[config.mk]
export PLATFORM = asap7
export DESIGN_NAME = snake_input_ctrl
export DESIGN_NICKNAME = d
export VERILOG_FILES = /design/src/rtl/snake_pkg.sv /design/src/rtl/snake_input_ctrl_btn_debounce.sv /design/src/rtl/snake_input_ctrl.sv
export SDC_FILE = /design/constraint.sdc
export NUM_CORES = 1
export LEC_CHECK = 0
export BUFFER_PORTS_ARGS = -buffer_cell BUFx2_ASAP7_75t_R
export CAP_MARGIN = 20
export CORE_ASPECT_RATIO = 0.5
export CORE_MARGIN = 1.2
export CORE_UTILIZATION = 61
export CORNER = TC
export CTS_CLUSTER_SIZE = 40
export DETAILED_ROUTE_END_ITERATION = 8
export PLACE_DENSITY = 0.86
export SYNTH_ARGS = -nofsm -noshare
export SYNTH_HDL_FRONTEND = slang
export SYNTH_HIERARCHICAL = 1
export SYNTH_MINIMUM_KEEP_SIZE = 0
export SYNTH_SLANG_ARGS = --single-unit
[constraint.sdc]
# times in ps, capacitances in fF
create_clock -name clk -period 620 [get_ports clk]
set_input_delay 93 -clock clk [delete_from_list [all_inputs] [get_ports clk]]
set_output_delay 93 -clock clk [all_outputs]
set_load 5 [all_outputs]
[src/rtl/snake_pkg.sv]
// Shared types for the snake input front-end: direction encoding and the reversal helper.
package snake_pkg;

   typedef enum logic [1:0] {
      DIR_UP    = 2'd0,
      DIR_DOWN  = 2'd1,
      DIR_LEFT  = 2'd2,
      DIR_RIGHT = 2'd3
   } dir_t;

   // UP<->DOWN and LEFT<->RIGHT differ only in bit 0.
   function automatic dir_t opposite(input dir_t d);
      return dir_t'(d ^ 2'b01);
   endfunction

endpackage

[src/rtl/snake_input_ctrl_btn_debounce.sv]
// One button: synchroniser chain, then (with SNAKE_INPUT_DEBOUNCE_EN) a stable-count debouncer.
// Without SNAKE_INPUT_DEBOUNCE_EN the level is the synchroniser output itself.
module btn_debounce
   import snake_pkg::*;
#(
   parameter int SYNC_STAGES     = 2,
   parameter int DEBOUNCE_CYCLES = 4
) (
   input  logic clk,
   input  logic rst,
   input  logic raw,
   output logic level
);

   logic [SYNC_STAGES-1:0] sync_q;
   logic                   sync_out;

   always_ff @(posedge clk or posedge rst) begin
      if (rst) sync_q <= '0;
      else     sync_q <= {sync_q[SYNC_STAGES-2:0], raw};
   end

   assign sync_out = sync_q[SYNC_STAGES-1];

`ifdef SNAKE_INPUT_DEBOUNCE_EN
   localparam int            CW       = $clog2(DEBOUNCE_CYCLES + 1);
   localparam logic [CW-1:0] CNT_LAST = CW'(DEBOUNCE_CYCLES - 1);

   logic [CW-1:0] cnt;
   logic          level_r;

   // The counter tracks consecutive synced cycles that disagree with the level.
   always_ff @(posedge clk or posedge rst) begin
      if (rst) begin
         cnt     <= '0;
         level_r <= 1'b0;
      end else if (sync_out == level_r) begin
         cnt <= '0;
      end else if (cnt == CNT_LAST) begin
         cnt     <= '0;
         level_r <= ~level_r;
      end else begin
         cnt <= cnt + 1'b1;
      end
   end

   assign level = level_r;
`else
   assign level = sync_out;
`endif

endmodule

[src/rtl/snake_input_ctrl.sv]
// Snake game input front-end: per-button conditioning, press edges, and a filtered direction FIFO.
// Debouncing is enabled by defining SNAKE_INPUT_DEBOUNCE_EN.
module snake_input_ctrl
   import snake_pkg::*;
#(
   parameter int N_BTN           = 6,
   parameter int SYNC_STAGES     = 2,
   parameter int DEBOUNCE_CYCLES = 4,
   parameter int QUEUE_DEPTH     = 4,
   parameter int INIT_DIR        = 3
) (
   input  logic             clk,
   input  logic             rst,
   input  logic [N_BTN-1:0] i_btn,
   input  logic             i_flush,
   input  logic             i_dir_ready,
   output logic [N_BTN-1:0] o_btn_level,
   output logic [N_BTN-1:0] o_btn_press,
   output logic             o_dir_valid,
   output logic [1:0]       o_dir,
   output logic             o_queue_full,
   output logic             o_overflow
);

   localparam int              PW           = $clog2(QUEUE_DEPTH);
   localparam int              CNTW         = PW + 1;
   localparam logic [CNTW-1:0] DEPTH_C      = CNTW'(QUEUE_DEPTH);
   localparam dir_t            INIT_HEADING = dir_t'(INIT_DIR[1:0]);

   logic [N_BTN-1:0] level;
   logic [N_BTN-1:0] level_q;

   for (genvar gi = 0; gi < N_BTN; gi++) begin : g_btn
      btn_debounce #(
         .SYNC_STAGES    (SYNC_STAGES),
         .DEBOUNCE_CYCLES(DEBOUNCE_CYCLES)
      ) u_debounce (
         .clk  (clk),
         .rst  (rst),
         .raw  (i_btn[gi]),
         .level(level[gi])
      );
   end

   always_ff @(posedge clk or posedge rst) begin
      if (rst) level_q <= '0;
      else     level_q <= level;
   end

   assign o_btn_level = level;
   assign o_btn_press = level & ~level_q;

   dir_t            cand;
   logic            cand_valid;
   logic            accept;
   logic            full;
   logic            do_pop;
   logic            do_push;
   dir_t            ref_dir;
   dir_t            mem [QUEUE_DEPTH];
   logic [PW-1:0]   wr_ptr;
   logic [PW-1:0]   rd_ptr;
   logic [CNTW-1:0] count;

   // Scan from RIGHT down to UP so the lowest-indexed press wins.
   always_comb begin
      cand_valid = 1'b0;
      cand       = DIR_UP;
      for (int k = 3; k >= 0; k--) begin
         if (o_btn_press[k]) begin
            cand_valid = 1'b1;
            cand       = dir_t'(k[1:0]);
         end
      end
   end

   // Handshake: an entry transfers on a cycle where o_dir_valid && i_dir_ready;
   // o_dir is stable while o_dir_valid is high and i_dir_ready is low.
   assign accept     = cand_valid && (cand != ref_dir) && (cand != opposite(ref_dir));
   assign full       = (count == DEPTH_C);
   assign do_pop     = i_dir_ready && o_dir_valid;
   assign do_push    = accept && (!full || do_pop);
   assign o_overflow = accept && full && !do_pop && !i_flush;

   always_ff @(posedge clk or posedge rst) begin
      if (rst) begin
         wr_ptr  <= '0;
         rd_ptr  <= '0;
         count   <= '0;
         ref_dir <= INIT_HEADING;
      end else if (i_flush) begin
         wr_ptr  <= '0;
         rd_ptr  <= '0;
         count   <= '0;
         ref_dir <= INIT_HEADING;
      end else begin
         if (do_push) wr_ptr <= wr_ptr + 1'b1;
         if (do_pop)  rd_ptr <= rd_ptr + 1'b1;
         // A dropped press still moves the reference: it was a legal turn.
         if (accept)  ref_dir <= cand;
         if (do_push && !do_pop)      count <= count + 1'b1;
         else if (!do_push && do_pop) count <= count - 1'b1;
      end
   end

   always_ff @(posedge clk) begin
      if (do_push && !i_flush) mem[wr_ptr] <= cand;
   end

   assign o_dir_valid  = (count != '0);
   assign o_dir        = o_dir_valid ? mem[rd_ptr] : DIR_UP;
   assign o_queue_full = full;

endmodule

==> flow_metrics.env, run 1 <==
export IMPL_nets=217
export IMPL_rr_worst_depth=6
export IMPL_area_growth_pct=16.85
export IMPL_wl_per_cell_um=1.479
export IMPL_firstDrtPassIters=3
export IMPL_start_kind="flip-flop"
export IMPL_endpoint_kind="output pin"
export IMPL_setup_ws_ps=255.8
export IMPL_synth_top_area_share_pct=42.33
export IMPL_dpl_hpwl_um=294.1
export IMPL_relSlewSlack_pct=61.10
export IMPL_grt_pass1_vias=1392
export IMPL_async_flop_share_pct=76.47
export IMPL_die_y_um=6.769
export IMPL_synth_seq_cells=34
export IMPL_clk_pin_slew_ps=37
export IMPL_drc=0
export IMPL_n_fill_cell=182
export IMPL_cts_setup_buffers=0
export IMPL_synth_warnings=38
export IMPL_cts_root_buffer="BUFx2"
export IMPL_gp_congestion=0.5828
export IMPL_p_total_w=0.0002080
export IMPL_num_rows=15
export IMPL_hold_depth=1
export IMPL_drv_cap=0
export IMPL_viasPerCell=5.941
export IMPL_drive_above_1_share_pct=42.31
export IMPL_pre_cts_slack_ps=294.7
export IMPL_fin_skew_ps=5.748
export IMPL_setup_violations=0
export IMPL_post_route_min_period_ps=364.2
export IMPL_worst_pin_slew_ps=124.5
export IMPL_cts_sinks=34
export IMPL_maxSlewViolCount=0
export IMPL_syn_inst=158
export IMPL_grt_overflow=0
export IMPL_track_usage_pct=6.778
export IMPL_grt_setup_unrepaired="no"
export IMPL_drt_initial_drc_count=13
export IMPL_fmax_mhz=2746
export IMPL_ant_nets=0
export IMPL_finalHoldViolCount=0
export IMPL_synth_area_top_cells="DFFASRHQNx1 (42%), DFFHQNx1 (10%), INVx3 (5.6%), NAND2x1 (5.6%), OA21x2 (4.4%)"
export IMPL_leakage_nw=17.85
export IMPL_p_per_area_nw_per_um2=7646
export IMPL_crit_fanout=6
export IMPL_die_area_um2=75.39
export IMPL_crit_required_ps=527
export IMPL_syn_avg_cell_area_um2=0.1474
export IMPL_routed_via_count=1414
export IMPL_post_route_period_util_pct=58.74
export IMPL_n_antenna_cell=0
export IMPL_port_buffers=26
export IMPL_clockBufferDepth=2
export IMPL_die_w_um=11.14
export IMPL_fin_setup_tns_ps=0
export IMPL_cts_max_level=2
export IMPL_peakVddDrop_uv=2296
export IMPL_syn_area_um2=23.28
export IMPL_cts_hold_buf=0
export IMPL_start_util_pct=66.13
export IMPL_synth_distinct_cells=31
export IMPL_tritoncts="built"
export IMPL_synthTopCellsByCount="DFFASRHQNx1 (26), INVx3 (18), NAND2x1 (15)"
export IMPL_cts_resized=0
export IMPL_hold_class="input pin to flip-flop"
export IMPL_ys_flop_type="DFFASRHQNx1"
export IMPL_grt_max_degree=15
export IMPL_synth_most_common_cell="DFFASRHQNx1"
export IMPL_critPathKind="flip-flop to output pin"
export IMPL_clock_latency_ps=54
export IMPL_drt_total_wl_um=352
export IMPL_core_region_area_um2=35.21
export IMPL_yosys_area_top_type="DFFASRHQNx1"
export IMPL_outcome="complete, no violations"
export IMPL_cts_buffers=5
export IMPL_grt_pass1_wl_um=630
export IMPL_ios=27
export IMPL_critical_path_arrival_ps=271
export IMPL_synth_seq_area_share_pct=52.35
[logic make-up after synthesis]
group                     after synthesis  share of synthesized area [%]
and+or+nand+nor                        51                          21.92
buffers and inverters                  35                          9.518
DFF                                    34                          52.35
AOI/OAI and AO/OA                      28                          12.84
other                                   7                          1.315
xor gates and xnor gates                3                          2.066
[critical path: stages (launching register included)]
cell and delay (ps):
DFFASRHQNx1 95, AND2x4 35, AND2x2 27, AND4x1 31, BUFx2 29
[final timing paths]
kind / startpoint / end / slack, ps
max: count[0] / o_overflow / 256
min: i_btn[4] / g_btn[4].u_debounce/sync_q[0] / 32
max reg2reg: count[0] / mem[1][1] / 318
min reg2reg: g_btn[0].u_debounce/sync_q[0] / g_btn[0].u_debounce/sync_q[1] / 49
max in group asynchronous: rst / ref_dir[1] / 463
min in group asynchronous: rst / g_btn[0].u_debounce/sync_q[0] / 48
[registers in the layout, summed over array words and instances (netlist names)]
signal / cells
wr_ptr: 2
rd_ptr: 2
g_btn.u_debounce/sync_q: 12
ref_dir: 1
level_q: 6
count: 3
mem: 8
[where the power goes]
group	leakage, nW	internal [W]	switching [W]
combinational	10.9	0.0000413	0.0000406
sequential	6.36	0.0000750	0.0000164
clock	0.622	0.0000106	0.0000240
total	17.9	0.000127	0.0000810
[cell usage in the layout (no fill, tap or decap), drive strengths merged, types with 2 or more instances in the layout]
| master | count |
|---|---|
| NAND3 | 3 |
| TIEHI | 26 |
| AND4 | 3 |
| NOR2 | 8 |
| OA21 | 10 |
| BUF | 31 |
| AO21 | 8 |
| DFFHQN | 8 |
| AOI22 | 2 |
| XNOR2 | 3 |
| NAND2 | 15 |
| AND3 | 3 |
| OR2 | 3 |
| OAI21 | 2 |
| OA211 | 4 |
| DFFASRHQN | 26 |
| INV | 35 |
| AND2 | 10 |
| OR3 | 2 |
[per-layer routing]
metal	vias to the layer above	track usage, %	part of all wire [%]	wire length [µm]
M4	19	3.793	12	41
M6	0	0	0	0
M3	76	13.92	48	170
M1	561	-	-	-
M7	-	0	0	0
M2	758	12.92	35	123
M5	0	2.589	4.5	16
[final cells by class]
cell class	count	area, µm²	share of cell area [%]
clock buffer	5	0.3645	1.340
clock inverter	3	0.2479	0.9110
inverter	32	1.925	7.074
multi-input combinational	82	8.573	31.51
sequential	34	12.19	44.80
tap	30	0.8748	3.215
tie	26	1.137	4.180
timing repair buffer	26	1.895	6.967
[through the flow]
step	instances	utilization, %	instance area (µm²)	hold slack (ps)
floorplan	177	-	24.12	51.39
global placement	230	75.53	26.59	51.74
detailed placement	230	75.53	26.59	52.05
CTS	238	77.27	27.21	31.47
global route	238	77.27	27.21	28.40
finish	238	77.27	27.21	31.71
Power figures use the tool's default switching activity.
==> run 2, diff against run 1 <==
- CORE_UTILIZATION: 61 -> 56
- PLACE_DENSITY: 0.86 -> 0.8
- clock period: 620 -> 372 ps (I/O delays scaled with it)
==> flow_metrics.env, run 2 (same netlist as run 1, synthesis figures left out) <==
export IMPL_fin_skew_ps=4.841
export IMPL_n_antenna_cell=0
export IMPL_final_cell_mix="BUFx2 (37), DFFASRHQNx1 (26), TIEHIx1 (26)"
export IMPL_crit_buf_inv=1
export IMPL_dpl_hpwl_um=287.5
export IMPL_drt_total_wl_um=362
export IMPL_crit_fanout=6
export IMPL_critical_path_arrival_ps=266
export IMPL_cts_root_buffer="BUFx2"
export IMPL_clk_pin_slew_ps=31
export IMPL_core_region_area_um2=39.19
export IMPL_outcome="complete, no violations"
export IMPL_clock_latency_ps=51
export IMPL_drv_cap=0
export IMPL_grt_overflow=0
export IMPL_ios=27
export IMPL_wl_m3_um=168
export IMPL_port_buffers=26
export IMPL_fmax_mhz=3109
export IMPL_final_cells=245
export IMPL_track_usage_pct=5.885
export IMPL_largest_reg_flops=12
export IMPL_final_core_util_pct=71.09
export IMPL_p_per_area_nw_per_um2=12940
export IMPL_dpl_cell_area_um2=26.65
export IMPL_cpPeakStageDelay_ps=92
export IMPL_drc=0
export IMPL_setup_violations=0
export IMPL_cp_top_family="simple AND/OR/NAND/NOR gates"
export IMPL_clockBufferDepth=2
export IMPL_num_rows=16
export IMPL_slowest_stage="DFFASRHQNx1"
export IMPL_regToRegEndpoint="count[1]"
export IMPL_fin_setup_tns_ps=0
export IMPL_p_sw_share_pct=35.90
export IMPL_wl_m2_um=146
export IMPL_leakage_nw=18.60
export IMPL_nets=223
export IMPL_n_fill_cell=197
export IMPL_wl_per_cell_um=1.478
export IMPL_rr_worst_depth=6
export IMPL_die_y_um=6.960
export IMPL_p_int_w=0.0002311
export IMPL_worst_pin_slew_ps=124.0
export IMPL_worstSetupStartpoint="count[0]"
export IMPL_cts_sinks=34
export IMPL_largest_register="g_btn.u_debounce/sync_q"
export IMPL_path_cells="AND2x4 -> AND2x2 -> AND4x1 -> BUFx2"
export IMPL_post_route_min_period_ps=321.7
export IMPL_cts_resized=0
export IMPL_power_frac_clock_pct=19.4
export IMPL_grt_pass1_wl_um=610
export IMPL_critPathKind="flip-flop to output pin"
export IMPL_grt_pass1_vias=1381
export IMPL_gp_congestion=0.5776
export IMPL_finalHoldViolCount=0
export IMPL_routed_via_count=1443
export IMPL_maxSlewViolCount=0
export IMPL_post_route_period_util_pct=86.48
export IMPL_grt_max_degree=15
export IMPL_reg_largest_list="g_btn.u_debounce/sync_q: 12 flops, mem: 8 flops, level_q: 6 flops"
export IMPL_ant_nets=0
export IMPL_start_util_pct=59.41
export IMPL_drt_initial_drc_count=29
export IMPL_route_m4_wl_um=38
export IMPL_viasPerCell=5.890
export IMPL_area_growth_pct=19.66
export IMPL_combPwrFrac_pct=38.3
export IMPL_peakVddDrop_uv=4553
export IMPL_die_area_um2=80.17
export IMPL_crit_reg2reg_launch="count[0]"
export IMPL_pwr_share_seq_pct=42.3
export IMPL_firstDrtPassIters=2
export IMPL_hold_class="input pin to asynchronous set/reset pin"
export IMPL_drive_above_1_share_pct=43.66
export IMPL_endpoint_kind="output pin"
export IMPL_crit_required_ps=316
export IMPL_r2r_slack_ps=71
export IMPL_grt_setup_unrepaired="no"
export IMPL_mostFrequentLayoutCell="BUFx2"
export IMPL_start_kind="flip-flop"
export IMPL_relSlewSlack_pct=61.25
export IMPL_power_switching_w=0.0001294
export IMPL_design_area_um2=27.86
export IMPL_cts_buffers=5
export IMPL_dp_cells=232
export IMPL_die_w_um=11.52
export IMPL_tritoncts="built"
export IMPL_cts_max_level=2
## run 2: cell count changes in the layout (fill, tap and decap cells not counted)
cell and delta:
BUFx2 +6, INVx3 -2, BUFx10 +2, INVx5 -1
## run 2: cell type report
| cell class | count | area (µm²) | area share, % |
|---|---|---|---|
| Clock buffer | 7 | 0.7727 | 2.773 |
| Timing Repair Buffer | 32 | 2.333 | 8.373 |
| Inverter | 32 | 1.925 | 6.907 |
| Tie cell | 26 | 1.137 | 4.082 |
| Tap cell | 32 | 0.9331 | 3.349 |
| Multi-Input combinational cell | 82 | 8.573 | 30.77 |
| Sequential cell | 34 | 12.19 | 43.75 |
## run 2: routing by layer
layer | up-vias | track usage, % | part of all wire [%]
M1 | 571 | - | -
M2 | 776 | 12.65 | 40
M3 | 81 | 11.22 | 46
M4 | 15 | 3.593 | 10
M5 | 0 | 1.423 | 2.5
M6 | 0 | 0 | 0
M7 | - | 0 | 0
## run 2: worst register-to-register path, stage delays in order, from the launching register on
cell and delay, ps:
DFFASRHQNx1 93, NAND3x2 42, NAND2x1 23, AO21x1 29, NAND3x1 39, AND4x1 40, AO21x2 18
## run 2: power groups by stage
stage	clock network (W)	logic (W)	registers (W)
3_5_place_dp	0	0.000137	0.000156
4_1_cts	0.0000710	0.000137	0.000152
2_1_floorplan	0	0.000125	0.000148
6_report	0.0000700	0.000138	0.000152
5_1_grt	0.0000733	0.000145	0.000155
3_3_place_gp	0	0.000135	0.000155
## run 2: through the flow
stage	hold WS, ps	setup WS, ps	power, W
floorplan	37.62	84.31	0.0002728
global placement	51.78	82.56	0.0002902
detailed placement	52.15	78.40	0.0002925
CTS	0.03086	50.53	0.0003607
global route	13.82	42.26	0.0003732
finish	16.88	50.31	0.0003606
## run 2: repair_timing
action / CTS / global route
hold buffers: 0 / 6
setup buffers: 0 / 0
setup endpoints to repair: 0 / 0
endpoints found under the hold margin: 0 / 6
## run 2: worst max-delay path by stage
stage	to	slack [ps]	cells after the start
5_1_grt	o_overflow	42	4
3_5_place_dp	mem[1][1]	78	6
4_1_cts	o_overflow	51	4
6_report	o_overflow	50	4
3_3_place_gp	mem[3][1]	83	6
2_1_floorplan	mem[3][1]	84	7
==> run 3, diff against run 2 <==
- GPL_TIMING_DRIVEN: unset -> 0
- PLACE_DENSITY: 0.8 -> unset
- PLACE_DENSITY_LB_ADDON: unset -> 0.12
==> flow_metrics.env, run 3 (same netlist as run 1, synthesis figures left out) <==
export IMPL_r2r_slack_ps=77
export IMPL_post_route_min_period_ps=317.6
export IMPL_power_switching_w=0.0001307
export IMPL_drc=0
export IMPL_ios=27
export IMPL_grt_pass1_wl_um=596
export IMPL_reg_largest_list="g_btn.u_debounce/sync_q: 12 flops, mem: 8 flops, level_q: 6 flops"
export IMPL_drt_total_wl_um=354
export IMPL_ant_nets=0
export IMPL_pwr_share_seq_pct=41.8
export IMPL_dpl_hpwl_um=277.8
export IMPL_start_kind="flip-flop"
export IMPL_p_int_w=0.0002219
export IMPL_grt_max_degree=15
export IMPL_tritoncts="built"
export IMPL_start_util_pct=59.41
export IMPL_mostFrequentLayoutCell="BUFx2"
export IMPL_gp_congestion=0.5274
export IMPL_largest_reg_flops=12
export IMPL_setup_violations=0
export IMPL_fin_skew_ps=4.538
export IMPL_port_buffers=26
export IMPL_core_region_area_um2=39.19
export IMPL_track_usage_pct=5.699
export IMPL_die_y_um=6.960
export IMPL_relSlewSlack_pct=60.49
export IMPL_maxSlewViolCount=0
export IMPL_drive_above_1_share_pct=44.44
export IMPL_nets=226
export IMPL_post_route_period_util_pct=85.37
export IMPL_p_per_area_nw_per_um2=12600
export IMPL_cts_max_level=2
export IMPL_area_growth_pct=20.23
export IMPL_endpoint_kind="output pin"
export IMPL_regToRegEndpoint="mem[3][0]"
export IMPL_routed_via_count=1425
export IMPL_grt_pass1_vias=1387
export IMPL_cts_sinks=34
export IMPL_critical_path_arrival_ps=262
export IMPL_clockBufferDepth=2
export IMPL_cts_root_buffer="BUFx2"
export IMPL_viasPerCell=5.746
export IMPL_crit_fanout=5
export IMPL_rr_worst_depth=6
export IMPL_cts_setup_buffers=0
export IMPL_num_rows=16
export IMPL_firstDrtPassIters=3
export IMPL_finalHoldViolCount=0
export IMPL_die_w_um=11.52
export IMPL_hold_class="input pin to asynchronous set/reset pin"
export IMPL_whs_ps=15.38
export IMPL_peakVddDrop_uv=4595
export IMPL_n_antenna_cell=0
export IMPL_n_fill_cell=213
export IMPL_drv_cap=0
export IMPL_final_cell_mix="BUFx2 (39), DFFASRHQNx1 (26), TIEHIx1 (26)"
export IMPL_wl_per_cell_um=1.427
export IMPL_die_area_um2=80.17
export IMPL_clock_latency_ps=51
export IMPL_clk_pin_slew_ps=31
export IMPL_fin_setup_tns_ps=0
export IMPL_p_total_w=0.0003527
export IMPL_critPathKind="flip-flop to output pin"
export IMPL_p_sw_share_pct=37.06
export IMPL_grt_setup_unrepaired="no"
export IMPL_fmax_mhz=3149
export IMPL_crit_required_ps=316
export IMPL_largest_register="g_btn.u_debounce/sync_q"
export IMPL_drt_initial_drc_count=37
export IMPL_crit_reg2reg_launch="count[2]"
export IMPL_leakage_nw=18.70
export IMPL_outcome="complete, no violations"
export IMPL_combPwrFrac_pct=41.6
export IMPL_power_frac_clock_pct=16.6
export IMPL_worst_pin_slew_ps=126.4
export IMPL_grt_overflow=0
export IMPL_cts_buffers=5
## run 3: layout make-up
| cell class | count | area, µm² | area share [%] |
|---|---|---|---|
| Tie cell | 26 | 1.137 | 4.063 |
| Inverter | 32 | 1.925 | 6.875 |
| Tap cell | 32 | 0.9331 | 3.333 |
| Timing Repair Buffer | 32 | 2.333 | 8.333 |
| Clock buffer | 6 | 0.5395 | 1.927 |
| Multi-Input combinational cell | 82 | 8.573 | 30.63 |
| Buffer | 3 | 0.2916 | 1.042 |
| Clock inverter | 1 | 0.07290 | 0.2604 |
| Sequential cell | 34 | 12.19 | 43.54 |
## run 3: repair_timing
item	in CTS	in global routing
hold buffers	2	4
resized for setup	0	0
endpoints found under the hold margin	2	4
## run 3: metal layers
| metal | up-vias | wire length [µm] | GRT usage, % |
|---|---|---|---|
| M2 | 770 | 135 | 11.78 |
| M7 | - | 0 | 0 |
| M5 | 0 | 9 | 1.476 |
| M4 | 17 | 33 | 3.346 |
| M6 | 0 | 0 | 0 |
| M3 | 61 | 177 | 11.30 |
| M1 | 577 | - | - |
## run 3: critical path, cell delays in order, from the launching register on
cell,delay [ps]
DFFASRHQNx1,91
NOR2x1,26
AND2x2,31
AND4x1,32
BUFx2,29
## run 3: worst max-delay path by stage
stage / from / end / depth (start not counted)
2_1_floorplan: g_btn[1].u_debounce/sync_q[1] / mem[3][1] / 7
3_3_place_gp: count[2] / mem[1][1] / 6
3_5_place_dp: count[2] / mem[1][1] / 6
4_1_cts: count[2] / o_overflow / 4
5_1_grt: count[2] / o_overflow / 4
6_report: count[2] / o_overflow / 4
## run 3: stage by stage
stage	worst slack, ps	std cells	instance area, µm²	utilization (%)
2_1_floorplan	84.31	177	24.12	-
3_3_place_gp	82.50	235	26.94	68.75
3_5_place_dp	79.45	235	26.94	68.75
4_1_cts	52.56	244	27.70	70.68
5_1_grt	42.52	248	27.99	71.43
6_report	54.43	248	27.99	71.43
## run 3: power groups by stage
stage	clock (W)	combinational, W	sequential, W
global route	0.0000621	0.000154	0.000149
detailed placement	0	0.000146	0.000151
CTS	0.0000593	0.000147	0.000147
global placement	0	0.000143	0.000150
floorplan	0	0.000125	0.000148
finish	0.0000587	0.000147	0.000147
